## src/rtl/muldiv_seq_if.sv

```systemverilog
// Request/response handshake bundle between a client and muldiv_seq.
// The master drives requests and accepts responses; the slave is the sequencer.
interface muldiv_seq_if #(
    parameter int SIZE_A = 128,
    parameter int SIZE_B = 64
);
    logic                     req_valid;
    logic                     req_ready;
    logic                     req_op;
    logic [SIZE_A-1:0]        req_a;
    logic [SIZE_B-1:0]        req_b;
    logic [3:0]               req_tag;
    logic                     rsp_valid;
    logic                     rsp_ready;
    logic [SIZE_A+SIZE_B-1:0] rsp_data;
    logic [3:0]               rsp_tag;
    logic                     rsp_err;

    modport master (
        output req_valid, req_op, req_a, req_b, req_tag, rsp_ready,
        input  req_ready, rsp_valid, rsp_data, rsp_tag, rsp_err
    );

    modport slave (
        input  req_valid, req_op, req_a, req_b, req_tag, rsp_ready,
        output req_ready, rsp_valid, rsp_data, rsp_tag, rsp_err
    );
endinterface

```

## src/rtl/muldiv_seq.sv

```systemverilog
// Request sequencer in front of a multi-cycle multiply/divide core.
// It holds one request at a time, guards divide-by-zero and aborts a core that hangs.
//
// state | meaning
// IDLE  | ready for a request
// ISSUE | operands latched, waiting for the core to be free before the start pulse
// WAIT  | core running, timeout counter advancing
// HOLD  | response presented until the consumer takes it
module muldiv_seq #(
    parameter int SIZE_A  = 128,
    parameter int SIZE_B  = 64,
    parameter int TIMEOUT = 1023
) (
    input  logic                     clk,
    input  logic                     reset_n,
    muldiv_seq_if.slave              bus,
    output logic                     core_en,
    output logic                     core_select,
    output logic [SIZE_A-1:0]        core_a,
    output logic [SIZE_B-1:0]        core_b,
    input  logic [SIZE_A+SIZE_B-1:0] core_p,
    input  logic                     core_valid,
    input  logic                     core_busy,
    output logic [15:0]              op_count
);
    localparam int         SIZE_P      = SIZE_A + SIZE_B;
    localparam logic [9:0] TIMEOUT_CNT = 10'(TIMEOUT);

    typedef enum logic [1:0] {
        IDLE  = 2'd0,
        ISSUE = 2'd1,
        WAIT  = 2'd2,
        HOLD  = 2'd3
    } state_t;

    state_t            state;
    state_t            state_nxt;
    logic [9:0]        wait_cnt;
    logic [3:0]        tag_q;
    logic [SIZE_P-1:0] rsp_data_q;
    logic              rsp_err_q;

    logic accept;
    logic div_zero;
    logic launch;
    logic timeout_hit;

    assign accept      = bus.req_valid && (state == IDLE);
    assign div_zero    = bus.req_op && (bus.req_b == '0);
    // The core is started only when it is neither busy nor flushing a stale result.
    assign launch      = (state == ISSUE) && !core_busy && !core_valid;
    assign timeout_hit = (wait_cnt == TIMEOUT_CNT);

    always_comb begin
        state_nxt = state;
        case (state)
            IDLE:    if (accept) state_nxt = div_zero ? HOLD : ISSUE;
            ISSUE:   if (launch) state_nxt = WAIT;
            WAIT:    if (core_valid || timeout_hit) state_nxt = HOLD;
            HOLD:    if (bus.rsp_ready) state_nxt = IDLE;
            default: state_nxt = IDLE;
        endcase
    end

    always_ff @(posedge clk or negedge reset_n) begin
        if (!reset_n) begin
            state <= IDLE;
        end else begin
            state <= state_nxt;
        end
    end

    always_ff @(posedge clk or negedge reset_n) begin
        if (!reset_n) begin
            core_en     <= 1'b0;
            core_select <= 1'b0;
            core_a      <= '0;
            core_b      <= '0;
            tag_q       <= '0;
            wait_cnt    <= '0;
            rsp_data_q  <= '0;
            rsp_err_q   <= 1'b0;
            op_count    <= '0;
        end else begin
            core_en <= launch;

            if (accept) begin
                core_select <= bus.req_op;
                core_a      <= bus.req_a;
                core_b      <= bus.req_b;
                tag_q       <= bus.req_tag;
                if (div_zero) begin
                    rsp_data_q <= '1;
                    rsp_err_q  <= 1'b1;
                end
            end

            if (state == WAIT) begin
                wait_cnt <= wait_cnt + 10'd1;
            end else begin
                wait_cnt <= '0;
            end

            // A result arriving on the timeout cycle still wins over the abort.
            if (state == WAIT) begin
                if (core_valid) begin
                    rsp_data_q <= core_p;
                    rsp_err_q  <= 1'b0;
                end else if (timeout_hit) begin
                    rsp_data_q <= '1;
                    rsp_err_q  <= 1'b1;
                end
            end

            if ((state == HOLD) && bus.rsp_ready && (op_count != 16'hFFFF)) begin
                op_count <= op_count + 16'd1;
            end
        end
    end

    assign bus.req_ready = (state == IDLE);
    assign bus.rsp_valid = (state == HOLD);
    assign bus.rsp_data  = rsp_data_q;
    assign bus.rsp_tag   = tag_q;
    assign bus.rsp_err   = rsp_err_q;
endmodule

```

## src/flat_wrapper.sv

```systemverilog
// flat-port wrapper written by rule: the top's interface ports become plain ports
module muldiv_seq_flat 
#(
    parameter int SIZE_A  = 128,
    parameter int SIZE_B  = 64,
    parameter int TIMEOUT = 1023
)
  (clk, reset_n, core_en, core_select, core_a, core_b, core_p, core_valid, core_busy, op_count, bus_req_valid, bus_req_op, bus_req_a, bus_req_b, bus_req_tag, bus_rsp_ready, bus_req_ready, bus_rsp_valid, bus_rsp_data, bus_rsp_tag, bus_rsp_err);
  muldiv_seq_if #(.SIZE_A(SIZE_A), .SIZE_B(SIZE_B)) bus_i ();
  input  logic clk;
  input  logic reset_n;
  output logic core_en;
  output logic core_select;
  output logic [SIZE_A-1:0] core_a;
  output logic [SIZE_B-1:0] core_b;
  input  logic [SIZE_A+SIZE_B-1:0] core_p;
  input  logic core_valid;
  input  logic core_busy;
  output logic [15:0] op_count;
  input wire logic [$bits(bus_i.req_valid)-1:0] bus_req_valid;
  input wire logic [$bits(bus_i.req_op)-1:0] bus_req_op;
  input wire logic [$bits(bus_i.req_a)-1:0] bus_req_a;
  input wire logic [$bits(bus_i.req_b)-1:0] bus_req_b;
  input wire logic [$bits(bus_i.req_tag)-1:0] bus_req_tag;
  input wire logic [$bits(bus_i.rsp_ready)-1:0] bus_rsp_ready;
  output wire logic [$bits(bus_i.req_ready)-1:0] bus_req_ready;
  output wire logic [$bits(bus_i.rsp_valid)-1:0] bus_rsp_valid;
  output wire logic [$bits(bus_i.rsp_data)-1:0] bus_rsp_data;
  output wire logic [$bits(bus_i.rsp_tag)-1:0] bus_rsp_tag;
  output wire logic [$bits(bus_i.rsp_err)-1:0] bus_rsp_err;
  assign bus_i.req_valid = bus_req_valid;
  assign bus_i.req_op = bus_req_op;
  assign bus_i.req_a = bus_req_a;
  assign bus_i.req_b = bus_req_b;
  assign bus_i.req_tag = bus_req_tag;
  assign bus_i.rsp_ready = bus_rsp_ready;
  assign bus_req_ready = bus_i.req_ready;
  assign bus_rsp_valid = bus_i.rsp_valid;
  assign bus_rsp_data = bus_i.rsp_data;
  assign bus_rsp_tag = bus_i.rsp_tag;
  assign bus_rsp_err = bus_i.rsp_err;
  muldiv_seq #(.SIZE_A(SIZE_A), .SIZE_B(SIZE_B), .TIMEOUT(TIMEOUT)) u_core (.clk(clk), .reset_n(reset_n), .bus(bus_i), .core_en(core_en), .core_select(core_select), .core_a(core_a), .core_b(core_b), .core_p(core_p), .core_valid(core_valid), .core_busy(core_busy), .op_count(op_count));
endmodule
```

## config.mk

```make
export PLATFORM = asap7
export DESIGN_NAME = muldiv_seq_flat
export DESIGN_NICKNAME = d
export VERILOG_FILES = /design/src/rtl/muldiv_seq_if.sv /design/src/rtl/muldiv_seq.sv /design/src/flat_wrapper.sv
export SDC_FILE = /design/constraint.sdc
export NUM_CORES = 1
export LEC_CHECK = 0
export BUFFER_PORTS_ARGS = -buffer_cell BUFx3_ASAP7_75t_R
export CAP_MARGIN = 0
export CORE_ASPECT_RATIO = 1.75
export CORE_UTILIZATION = 46
export CORNER = BC
export CTS_CLUSTER_SIZE = 20
export DETAILED_ROUTE_END_ITERATION = 6
export HOLD_SLACK_MARGIN = 12.0
export PLACE_DENSITY = 0.78
export SLEW_MARGIN = 20
export SYNTH_ARGS = -nofsm -noshare
export SYNTH_HDL_FRONTEND = slang
export SYNTH_SLANG_ARGS = --single-unit
```

## constraint.sdc

```tcl
# times in ps, capacitances in fF
create_clock -name clk -period 235 [get_ports clk]
set_input_delay 47 -clock clk [delete_from_list [all_inputs] [get_ports clk]]
set_output_delay 47 -clock clk [all_outputs]
set_load 0.5 [all_outputs]
```

## After elaboration in Yosys (flattened, before gate mapping)

Index checks and enable logic that the tools add are counted.
Widths: inputs -> output; s select.

- Bits in registers: 419
- Latch bits: 0
- Bits in writable memories: 0
- ROM bits: 0
- Input bits: 395
- Output and inout port bits: 409
- Word-level logic and storage cells: 50
- Memories kept: 0

- Add/sub/neg operators: 2
- Multiply operators: 0
- Divide/modulo/power cells: 0
- Magnitude comparators: 0
- Equality and inequality tests: 9
- Shift-type cells: 0
- Multiplexer cells: 17
- Bitwise logic cells: 0
- Reduce and logical (&&, ||, !) cells: 12

Operators by type and width:

| operator | count |
|---|---|
| $mux 192 | 5 |
| $logic_not 64->1 | 1 |
| $add 16x1->16 const B | 1 |
| $ne 16x16->1 const B | 1 |
| $add 10x1->10 const B | 1 |
| $eq 10x10->1 const B | 1 |
| $mux 10 | 1 |
| $mux 2 | 5 |
| $pmux 2 s4 | 1 |
| $logic_and 1x1->1 | 6 |
| $ne 2x1->1 const B | 3 |
| $mux 1 | 5 |
| $eq 2x2->1 const B | 2 |
| $reduce_and 4->1 | 1 |
| $eq 2x1->1 const B | 1 |
| $logic_not 1->1 | 2 |
| $logic_not 2->1 | 1 |
| $ne 2x2->1 const B | 1 |
| $logic_or 1x1->1 | 1 |

## Logic depth before layout (Yosys ltp)

Gate-level depths: netlist (run 1).

- Depth in word-level cells: 7
- Depth in mapped cells: 9
- Mapped depth without buffers: 5

## Worst setup path after synthesis (run 1)

Ideal clock, no wire load.

- Kind: reg2reg
- Start: reg u_core.wait_cnt[0]
- End: reg u_core.rsp_data_q[111], in the netlist u_core.bus.rsp_data[111]
- Setup time: 14.7 ps
- Arrival: 221.9 ps
- Data required time: 220.3 ps
- Path slack: -1.5 ps
- Cell stages (with the launch flop): 8
- Buffers on the path: 2
- Clock period less this slack: 236.5 ps
- Path through: DFFASRHQNx1 OR5x1 OR4x2 NOR2x2 BUFx3 BUFx4f OR3x1 OA22x2

- Longest elaborated chain between the ends: 4

RTL lines:

| item | RTL line | RTL |
|---|---|---|
| start, declared | muldiv_seq.sv:38 | `logic [9:0] wait_cnt;` |
| start signal, assigned | muldiv_seq.sv:99 | `wait_cnt <= wait_cnt + 10'd1;` |
| $eq 10x10->1 | muldiv_seq.sv:52 | `assign timeout_hit = (wait_cnt == TIMEOUT_CNT);` |
| $mux 192 | muldiv_seq.sv:109 | `end else if (timeout_hit) begin` |
| $mux 192 | muldiv_seq.sv:106 | `if (core_valid) begin` |
| $mux 192 | muldiv_seq.sv:105 | `if (state == WAIT) begin` |
| end signal, assigned | muldiv_seq.sv:107 | `rsp_data_q <= core_p;` |
| end, declared | muldiv_seq.sv:40 | `logic [SIZE_P-1:0] rsp_data_q;` |

No other way between the ends.
A chain may end at the register's enable or synchronous reset.

## Final worst setup path (run 1)

- Start: reg u_core.wait_cnt[4]
- End: reg u_core.rsp_data_q[102], in the netlist u_core.bus.rsp_data[102]

The elaborated chain is that of the path after synthesis.

==> qor.yml, run 1 <==
grt:
  grt_pass1_wl_um: 14100
  grt-ovfl-total: 0
  grt_pass1_vias: 24900
  grt_max_degree: 101
  grtUsageTotal: 0.156
sta:
  tightest_slew_ps: 178
  rsz0062_at_grt: "yes"
  max_freq_mhz: 4080
  hold_viol_final: 0
  max_slew_margin: 0.444
  clock_skew_ps: 6.14
  setup_violations: 15
  period_share: 1.04
  slew_violations: 0
  fin_ws_ps: -9.89
  period_needed_ps: 245
critical_path:
  timing.rr.start: "u_core.wait_cnt[4]$_DFF_PN0_"
  reg2reg_depth: 7
  path_class: "flop to flop"
  path_max_fanout: 36
  regToRegEndpoint: "u_core.bus.rsp_data[102]$_DFF_PN0_"
  cp.required_ps: 293
  crit_path_start_kind: "flop"
  cp_data_arrival_time_ps: 303
  reg2reg_slack_ps: -10
  worstSetupEndpointType: "flop"
job:
  cap_viol_max_count: 0
route:
  vias: 30100
  drtPass1Iterations: 4
  drt-total-wl_um: 11300
  drt_iter0_drc: 927
  wl_per_cell_um: 2.65
  wl_m3_um: 5550
  drc: 0
  vias_per_cell: 7.04
  ant_nets: 0
  drt-m2-wl_um: 2860
  dr_wl_m4_um: 2330
power:
  p_seq_frac: 0.353
  clkPwrFrac: 0.129
  p_leak_uw: 0.244
  pwr-share-comb: 0.518
  peakVddDrop_mv: 13.2
  p_int_uw: 9620
  p_sw_uw: 4500
  p_sw_frac: 0.319
  power_density_nw_per_um2: 31100
die:
  num_io_pins: 804
  initial_core_util: 0.464
  coreArea_sq_um: 600
  die_h_um: 34.6
  fp.dieW_um: 20.6
  dieArea_sq_um: 712
  rows: 120
layout:
  syn_to_final_growth_pct: 63.0
  antennaDiodeCount: 0
  post-route-util: 0.757
  nNetsFinal: 4432
  multiInputGateArea_sq_um: 91.8
  drive_gt1_frac: 0.577
  fill_cells: 1920
  stdcell_area_sq_um: 454
  seq_area_sq_um: 159
yosys:
  synth_seq_cells: 419
  synth_top_flop_cell: "DFFASRHQNx1"
  syn_inst: 1854
  synth_largest_area_cell: "DFFASRHQNx1"
  synth.top_cells.by_area: "DFFASRHQNx1 (57%), OA22x2 (10%), INVx1 (6.5%), OR3x1 (6.4%), AND2x2 (6.3%)"
  syn_avg_cell_area_sq_um: 0.150
  yosysSeqAreaShare: 0.570
  synthArstFlopShare: 1.00
  ys_warn_count: 1
  synth_common_cells: "DFFASRHQNx1 (419), INVx1 (413), OR3x1 (205), AND2x2 (200), AO21x1 (194)"
  yosysTopAreaCellShare: 0.570
  syn_area_sq_um: 279
  synth_cell_types: 29
  synth.most_common_cell: "DFFASRHQNx1"
clock_tree:
  cts-root-buf: "BUFx8"
  ctsHtreeMaxLevel: 1
  clk_path_buf_depth: 3
  clk_latency_ps: 75
  cts_tree: "done"
  clkTransAtPathRegs_ps: 14
  cts_sinks: 419
  cts_buffers: 24
placed_design:
  dpl_cell_area_sq_um: 374
  routabilityCongestion: 0.634
  port_buffers: 803
  dp_hpwl_um: 6550
run_status:
  status: "finished with violations"
  violations: "setup timing"
worst_hold_path:
  hold_path.class: "input port to flop"
  min-delay-start: "bus_req_a[119]"
  whs_endpoint: "u_core.core_a[119]$_DFFE_PN0P_"
  hold_path_depth: 5
per-stage QoR:
step                instances  TNS (ps)  total power [uW]  worst slack (ps)  hold WS, ps
floorplan                2272         0              8590             0.313         30.1
global placement         3272     -2879             11300             -22.9         43.9
detailed placement       3272     -2789             11400             -22.8         45.1
CTS                      3958         0             13600              2.65        -8.59
global route             4277      -289             14400             -10.6         14.2
finish                   4277     -61.6             14100             -9.89         18.1
power by group through the flow:
stage	combinational [uW]	sequential [uW]	clock (uW)
after floorplan	3670	4920	0
after global placement	6320	4940	0
after detailed placement	6390	4970	0
after CTS	6850	4910	1810
after global routing	7500	5010	1890
final	7320	4980	1820
logic make-up (layout without fill, tap and decap cells):
kind of cell	after synthesis	count (layout)	share of synthesized area
xor gates and xnor gates	14	14	0.00817
DFF	419	419	0.570
buffers and inverters	544	2309	0.101
other	1	419	0.000157
AOI/OAI and AO/OA	401	401	0.168
and+or+nand+nor	475	475	0.153
layout make-up:
| type | count | area share |
|---|---|---|
| sequential | 419 | 0.350 |
| timing repair buffer | 1869 | 0.335 |
| multi-input combinational | 890 | 0.202 |
| tie | 419 | 0.0404 |
| inverter | 414 | 0.0399 |
| clock buffer | 25 | 0.0162 |
| tap | 240 | 0.0154 |
| clock inverter | 1 | 0.000835 |
worst max-delay path by stage:
stage	startpoint	endpoint	slack, ps	depth (start not counted)
6_report	u_core.wait_cnt[4]$_DFF_PN0_	u_core.bus.rsp_data[102]$_DFF_PN0_	-10	7
5_1_grt	u_core.wait_cnt[1]$_DFF_PN0_	u_core.bus.rsp_data[103]$_DFF_PN0_	-11	7
3_3_place_gp	bus_req_b[26]	u_core.bus.rsp_data[74]$_DFF_PN0_	-23	8
4_1_cts	u_core.state[1]$_DFFE_PN0P_	u_core.bus.rsp_data[113]$_DFF_PN0_	3	8
2_1_floorplan	u_core.op_count[1]$_DFFE_PN0P_	u_core.op_count[13]$_DFFE_PN0P_	0.3	5
3_5_place_dp	bus_req_b[26]	u_core.bus.rsp_data[74]$_DFF_PN0_	-23	8
flip-flops by register name (all words and copies together) (netlist names):
register             flops
u_core.bus.rsp_data    192
u_core.bus.rsp_err       1
u_core.bus.rsp_tag       4
u_core.core_a          128
u_core.core_b           64
u_core.core_en           1
u_core.core_select       1
u_core.op_count         16
u_core.state             2
u_core.wait_cnt         10
placed cells by master, fill, tap and decap left out, drive strengths merged, types with 9 or more instances in the layout:
cell type  synthesis  routed
AND2             200     200
AND3              10      10
AO21             194     194
BUF              130    1894
DFFASRHQN        419     419
INV              414     414
NOR2               9       9
OA22             192     192
OR3              206     206
OR4               18      18
OR5               13      13
TIEHI              1     419
XNOR2             12      12
critical path: stages (launching register included):
cell and delay, ps:
DFFASRHQNx1 43, OR5x1 37, OR4x2 37, NOR2x2 16
BUFx10 23, OR3x1 22, OA22x2 16, BUFx2 13
timing repair:
action,4_1_cts,5_1_grt
setup buffers,0,3
setup endpoints to repair,0,157
hold buffers,660,315
hold endpoints to repair,453,236
gates resized for setup,0,23
per-layer routing:
layer | track usage | part of all wire
M2 | 0.319 | 0.25
M3 | 0.317 | 0.49
M4 | 0.0920 | 0.21
M5 | 0.0450 | 0.052
M6 | 0 | 0.0012
M7 | 0 | 0.000088
Note: power is estimated with default switching activity, not from simulation.
==> run 2, diff against run 1 <==
- GPL_TIMING_DRIVEN: default -> 0
- PLACE_DENSITY: 0.78 -> 0.86
- SETUP_SLACK_MARGIN: default -> 2.0
==> qor.yml, run 2 (synthesis gave the netlist of run 1 again) <==
run_status:
  status: "finished with violations"
  violations: "setup timing"
power:
  p_seq_frac: 0.353
  p_sw_frac: 0.331
  p_int_uw: 9540
  p_leak_uw: 0.251
  p_total_uw: 14300
  p_sw_uw: 4710
  power_density_nw_per_um2: 30900
  pwr-share-comb: 0.517
  peakVddDrop_mv: 12.3
  clkPwrFrac: 0.131
critical_path:
  worstSetupEndpointType: "flop"
  crit_path_start_kind: "flop"
  cp.required_ps: 291
  path_cells: "OR5x1 > OR4x2 > NOR2x2 > BUFx6f > BUFx6f > OR3x1 > OA22x2"
  reg2reg_slack_ps: -2
  cpPeakStageDelay_ps: 44
  critical_path.slowest_cell: "DFFASRHQNx1"
  timing.rr.start: "u_core.wait_cnt[4]$_DFF_PN0_"
  cp-endpoint: "u_core.bus.rsp_data[69]$_DFF_PN0_"
  regToRegEndpoint: "u_core.bus.rsp_data[69]$_DFF_PN0_"
  crit_start: "u_core.wait_cnt[4]$_DFF_PN0_"
  cp_data_arrival_time_ps: 293
  reg2reg_depth: 7
  path_max_fanout: 10
  path_class: "flop to flop"
  path_common_cell: "BUFx6f"
die:
  die_h_um: 34.6
  dieArea_sq_um: 712
  num_io_pins: 804
  rows: 120
  coreArea_sq_um: 600
  fp.dieW_um: 20.6
  initial_core_util: 0.464
grt:
  grt_pass1_vias: 26300
  grt_pass1_wl_um: 15800
  grtUsageTotal: 0.177
  grt_max_degree: 134
  grt-ovfl-total: 0
sta:
  period_needed_ps: 237
  setup_violations: 3
  rsz0062_at_grt: "yes"
  period_share: 1.01
  max_freq_mhz: 4220
  tightest_slew_ps: 297
  fin_ws_ps: -1.75
  setup_tns_ps: -4.44
  clock_skew_ps: 7.44
  max_slew_margin: 0.0724
  slew_violations: 0
  hold_viol_final: 0
route:
  dr_wl_m4_um: 2810
  drt-m2-wl_um: 3020
  wl_m3_um: 6170
  drtPass1Iterations: 4
  drc: 0
  top_layer_used: "M7"
  drt_iter0_drc: 778
  wl_per_cell_um: 2.96
  vias: 31600
  vias_per_cell: 7.28
  drt-total-wl_um: 12900
  ant_nets: 0
clock_tree:
  clk_latency_ps: 74
  cts_buffers: 24
  cts-root-buf: "BUFx8"
  cts_tree: "done"
  clkTransAtPathRegs_ps: 15
  clk_path_buf_depth: 3
  cts_sinks: 419
  ctsHtreeMaxLevel: 1
layout:
  syn_to_final_growth_pct: 65.4
  drive_gt1_frac: 0.584
  post-route-util: 0.767
  largest_reg_flops: 192
  layoutNonFillerInstCount: 4349
  nNetsFinal: 4504
  final_common_cell: "BUFx2"
  fill_cells: 1665
  antennaDiodeCount: 0
  layout_common_cells: "BUFx2 (1,069), BUFx3 (831), DFFASRHQNx1 (419), TIEHIx1 (419), INVx1 (412)"
  stdcell_area_sq_um: 461
job:
  cap_viol_max_count: 0
placed_design:
  dp_hpwl_um: 7050
  routabilityCongestion: 0.650
  port_buffers: 803
  place_inst: 3318
  dpl_cell_area_sq_um: 376
worst_hold_path:
  min-delay-start: "core_p[67]"
  hold_path.class: "input port to flop"
run 2: cell count changes in the layout (fill, tap and decap cells not counted), moves of 4 or more:
cell | before | now
BUFx12f | 4 | 13
BUFx2 | 966 | 1069
BUFx4f | 4 | 8
BUFx3 | 869 | 831
BUFx6f | 23 | 16
run 2: worst min-delay path by stage:
| stage | end | depth (start not counted) |
|---|---|---|
| floorplan | u_core.bus.rsp_data[0]$_DFF_PN0_ | 0 |
| global placement | u_core.op_count[15]$_DFFE_PN0P_ | 1 |
| detailed placement | u_core.op_count[15]$_DFFE_PN0P_ | 1 |
| CTS | u_core.core_a[109]$_DFFE_PN0P_ | 3 |
| global route | u_core.bus.rsp_data[67]$_DFF_PN0_ | 4 |
| finish | u_core.bus.rsp_data[67]$_DFF_PN0_ | 4 |
run 2: final cells by class:
class,instances,area [sq um],area share
flip-flops and latches,419,159,0.345
repair buffers,1814,146,0.317
multi-input cells,890,91.5,0.199
tie cells,419,18.3,0.0398
inverters,414,18.1,0.0394
plain buffers,127,13.0,0.0282
clock buffers,26,7.65,0.0166
well taps,240,7.00,0.0152
run 2: critical path, delay by kind of cell, from the launching register on:
kind                   cells  cell delay, ps
and+or+nand+nor            4             105
AOI/OAI and AO/OA          1              17
buffers and inverters      2              41
DFF                        1              44
run 2: power by group through the flow:
stage | logic [uW] | registers (uW) | clock network [uW]
finish | 7360 | 5030 | 1860
global route | 7500 | 5050 | 1910
CTS | 6760 | 4910 | 1820
detailed placement | 6410 | 4980 | 0
global placement | 6310 | 5010 | 0
floorplan | 3670 | 4920 | 0
run 2: metrics by stage:
stage	hold slack [ps]	setup slack, ps
after floorplan	30.1	1.45
after global placement	43.7	-209
after detailed placement	44.8	-41.4
after CTS	-5.56	3.28
after global routing	12.7	-6.44
final	16.3	-1.75
run 2: timing repair:
action / in CTS / in global routing
pin swaps: 4 / 3
setup buffers: 13 / 9
hold buffers: 673 / 309
cloned: 2 / 3
setup endpoints to repair: 204 / 297
resized for setup: 52 / 50
endpoints found under the hold margin: 473 / 251
run 2: layer usage:
metal  track usage  vias up
M2           0.335    15800
M4           0.102      688
M5          0.0547       20
M1               -     9995
M6               0        4
M7               0        -
M3           0.380     5093
==> run 3, diff against run 2 <==
- BUFFER_PORTS_ARGS: -buffer_cell BUFx3_ASAP7_75t_R -> default
- CORE_AREA: default -> 1 1 26.8 27
- CORE_ASPECT_RATIO: 1.75 -> default
- CORE_UTILIZATION: 46 -> default
- CTS_CLUSTER_SIZE: 20 -> 25
- DIE_AREA: default -> 0 0 27.8 28
- DONT_BUFFER_PORTS: default -> 1
- PLACE_DENSITY: 0.86 -> 0.69
==> qor.yml, run 3 (synthesis gave the netlist of run 1 again) <==
clock_tree:
  cts_buffers: 23
  ctsHtreeMaxLevel: 1
  cts_sinks: 419
  cts_tree: "done"
  cts-root-buf: "BUFx8"
  clk_path_buf_depth: 3
  clk_latency_ps: 75
  clkTransAtPathRegs_ps: 14
sta:
  holdWs_ps: -3.71
  rsz0062_at_grt: "yes"
  max_slew_margin: 0.165
  period_needed_ps: 231
  tightest_slew_ps: 267
  setup_violations: 0
  period_share: 0.984
  hold_viol_final: 17
  clock_skew_ps: 10.1
  slew_violations: 0
  max_freq_mhz: 4330
critical_path:
  timing.rr.start: "u_core.wait_cnt[0]$_DFF_PN0_"
  crit_path_start_kind: "input port"
  worstSetupEndpointType: "async pin"
  cp_data_arrival_time_ps: 322
  crit_start: "reset_n"
  path_max_fanout: 111
  reg2reg_depth: 7
  cp-endpoint: "u_core.core_a[93]$_DFFE_PN0P_"
  cp.required_ps: 326
  reg2reg_slack_ps: 5
  regToRegEndpoint: "u_core.bus.rsp_data[42]$_DFF_PN0_"
  path_class: "input port to async pin"
worst_hold_path:
  hold_path_depth: 3
  hold_path.class: "input port to flop"
job:
  cap_viol_max_count: 0
die:
  rows: 96
  fp.dieW_um: 27.8
  num_io_pins: 804
  die_h_um: 28
  coreArea_sq_um: 668
  initial_core_util: 0.417
  dieArea_sq_um: 778
route:
  wl_per_cell_um: 2.64
  drc: 0
  drtPass1Iterations: 6
  drt_iter0_drc: 781
  vias_per_cell: 7.00
  drt-total-wl_um: 9810
  vias: 26000
  ant_nets: 0
run_status:
  violations: "hold timing"
  status: "finished with violations"
placed_design:
  dpl_cell_area_sq_um: 305
  dp_hpwl_um: 6060
  port_buffers: 0
  routabilityCongestion: 0.639
layout:
  largest_reg_flops: 192
  final_common_cell: "BUFx2"
  post-route-util: 0.605
  fill_cells: 2402
  syn_to_final_growth_pct: 45.0
  layout_common_cells: "BUFx2 (1,224), DFFASRHQNx1 (419), TIEHIx1 (419)"
  nNetsFinal: 3859
  stdcell_area_sq_um: 404
  antennaDiodeCount: 0
  drive_gt1_frac: 0.508
power:
  p_seq_frac: 0.400
  clkPwrFrac: 0.162
  power_density_nw_per_um2: 30500
  pwr-share-comb: 0.438
  p_sw_frac: 0.325
  peakVddDrop_mv: 11.6
  p_int_uw: 8320
  p_sw_uw: 4000
  p_leak_uw: 0.206
grt:
  grt_pass1_vias: 20100
  grtUsageTotal: 0.121
  grt_pass1_wl_um: 12000
  grt-ovfl-total: 0
  grt_max_degree: 148
==> run 3: timing repair <==
item                       4_1_cts  5_1_grt
hold endpoints to repair       604      328
setup endpoints to repair      206      302
hold buffers                   515      621
gates cloned                     2        5
setup buffers                   13       11
pin swaps                        5        8
==> run 3: power by group through the flow <==
stage / combinational [uW] / sequential, uW / clock, uW
2_1_floorplan: 3670 / 4920 / 0
3_3_place_gp: 4230 / 4970 / 0
3_5_place_dp: 4330 / 4970 / 0
4_1_cts: 4930 / 4890 / 1990
5_1_grt: 5580 / 4970 / 2060
6_report: 5400 / 4930 / 1990
==> run 3: stage by stage <==
| step | setup WS [ps] | total power [uW] | setup TNS [ps] | std cells |
|---|---|---|---|---|
| after global routing | -2.80 | 12600 | -29.6 | 3719 |
| after floorplan | 1.45 | 8590 | 0 | 2272 |
| after global placement | -36.4 | 9190 | -5936 | 2513 |
| final | 3.83 | 12300 | 0 | 3719 |
| after detailed placement | -39.6 | 9300 | -6425 | 2515 |
| after CTS | 2.02 | 11800 | 0 | 3084 |
==> run 3: per-layer routing <==
layer | vias up | GRT usage | routed length [um]
M1 | 8718 | - | -
M2 | 13300 | 0.240 | 2410
M3 | 3366 | 0.237 | 4760
M4 | 592 | 0.0795 | 2000
M5 | 14 | 0.0447 | 617
M6 | 4 | 0 | 2
M7 | - | 0 | 6
==> run 3: worst min path at each step <==
stage,end,from,slack (ps)
after floorplan,u_core.bus.rsp_data[0]$_DFF_PN0_,reset_n,30
after global placement,u_core.bus.rsp_data[140]$_DFF_PN0_,reset_n,42
after detailed placement,u_core.bus.rsp_data[115]$_DFF_PN0_,reset_n,38
after CTS,u_core.bus.rsp_data[57]$_DFF_PN0_,core_p[57],-22
after global routing,u_core.core_a[71]$_DFFE_PN0P_,bus_req_a[71],-8
final,u_core.core_a[77]$_DFFE_PN0P_,bus_req_a[77],-4
==> run 3: cell type report <==
cell class                 count  area, sq um  share of cell area
sequential                   419          159               0.393
multi-input combinational    890         91.5               0.227
timing repair buffer        1169         87.5               0.217
tie                          419         18.3              0.0454
inverter                     414         18.2              0.0450
buffer                       128         13.0              0.0322
clock buffer                  32         8.43              0.0209
tap                          241         7.03              0.0174
clock inverter                 7         1.09             0.00271
==> run 3: worst max-delay path, cell delays in order <==
cell and delay [ps]:
BUFx2 10, BUFx2 12, BUFx2 12, BUFx8 26, BUFx24 43, BUFx24 31
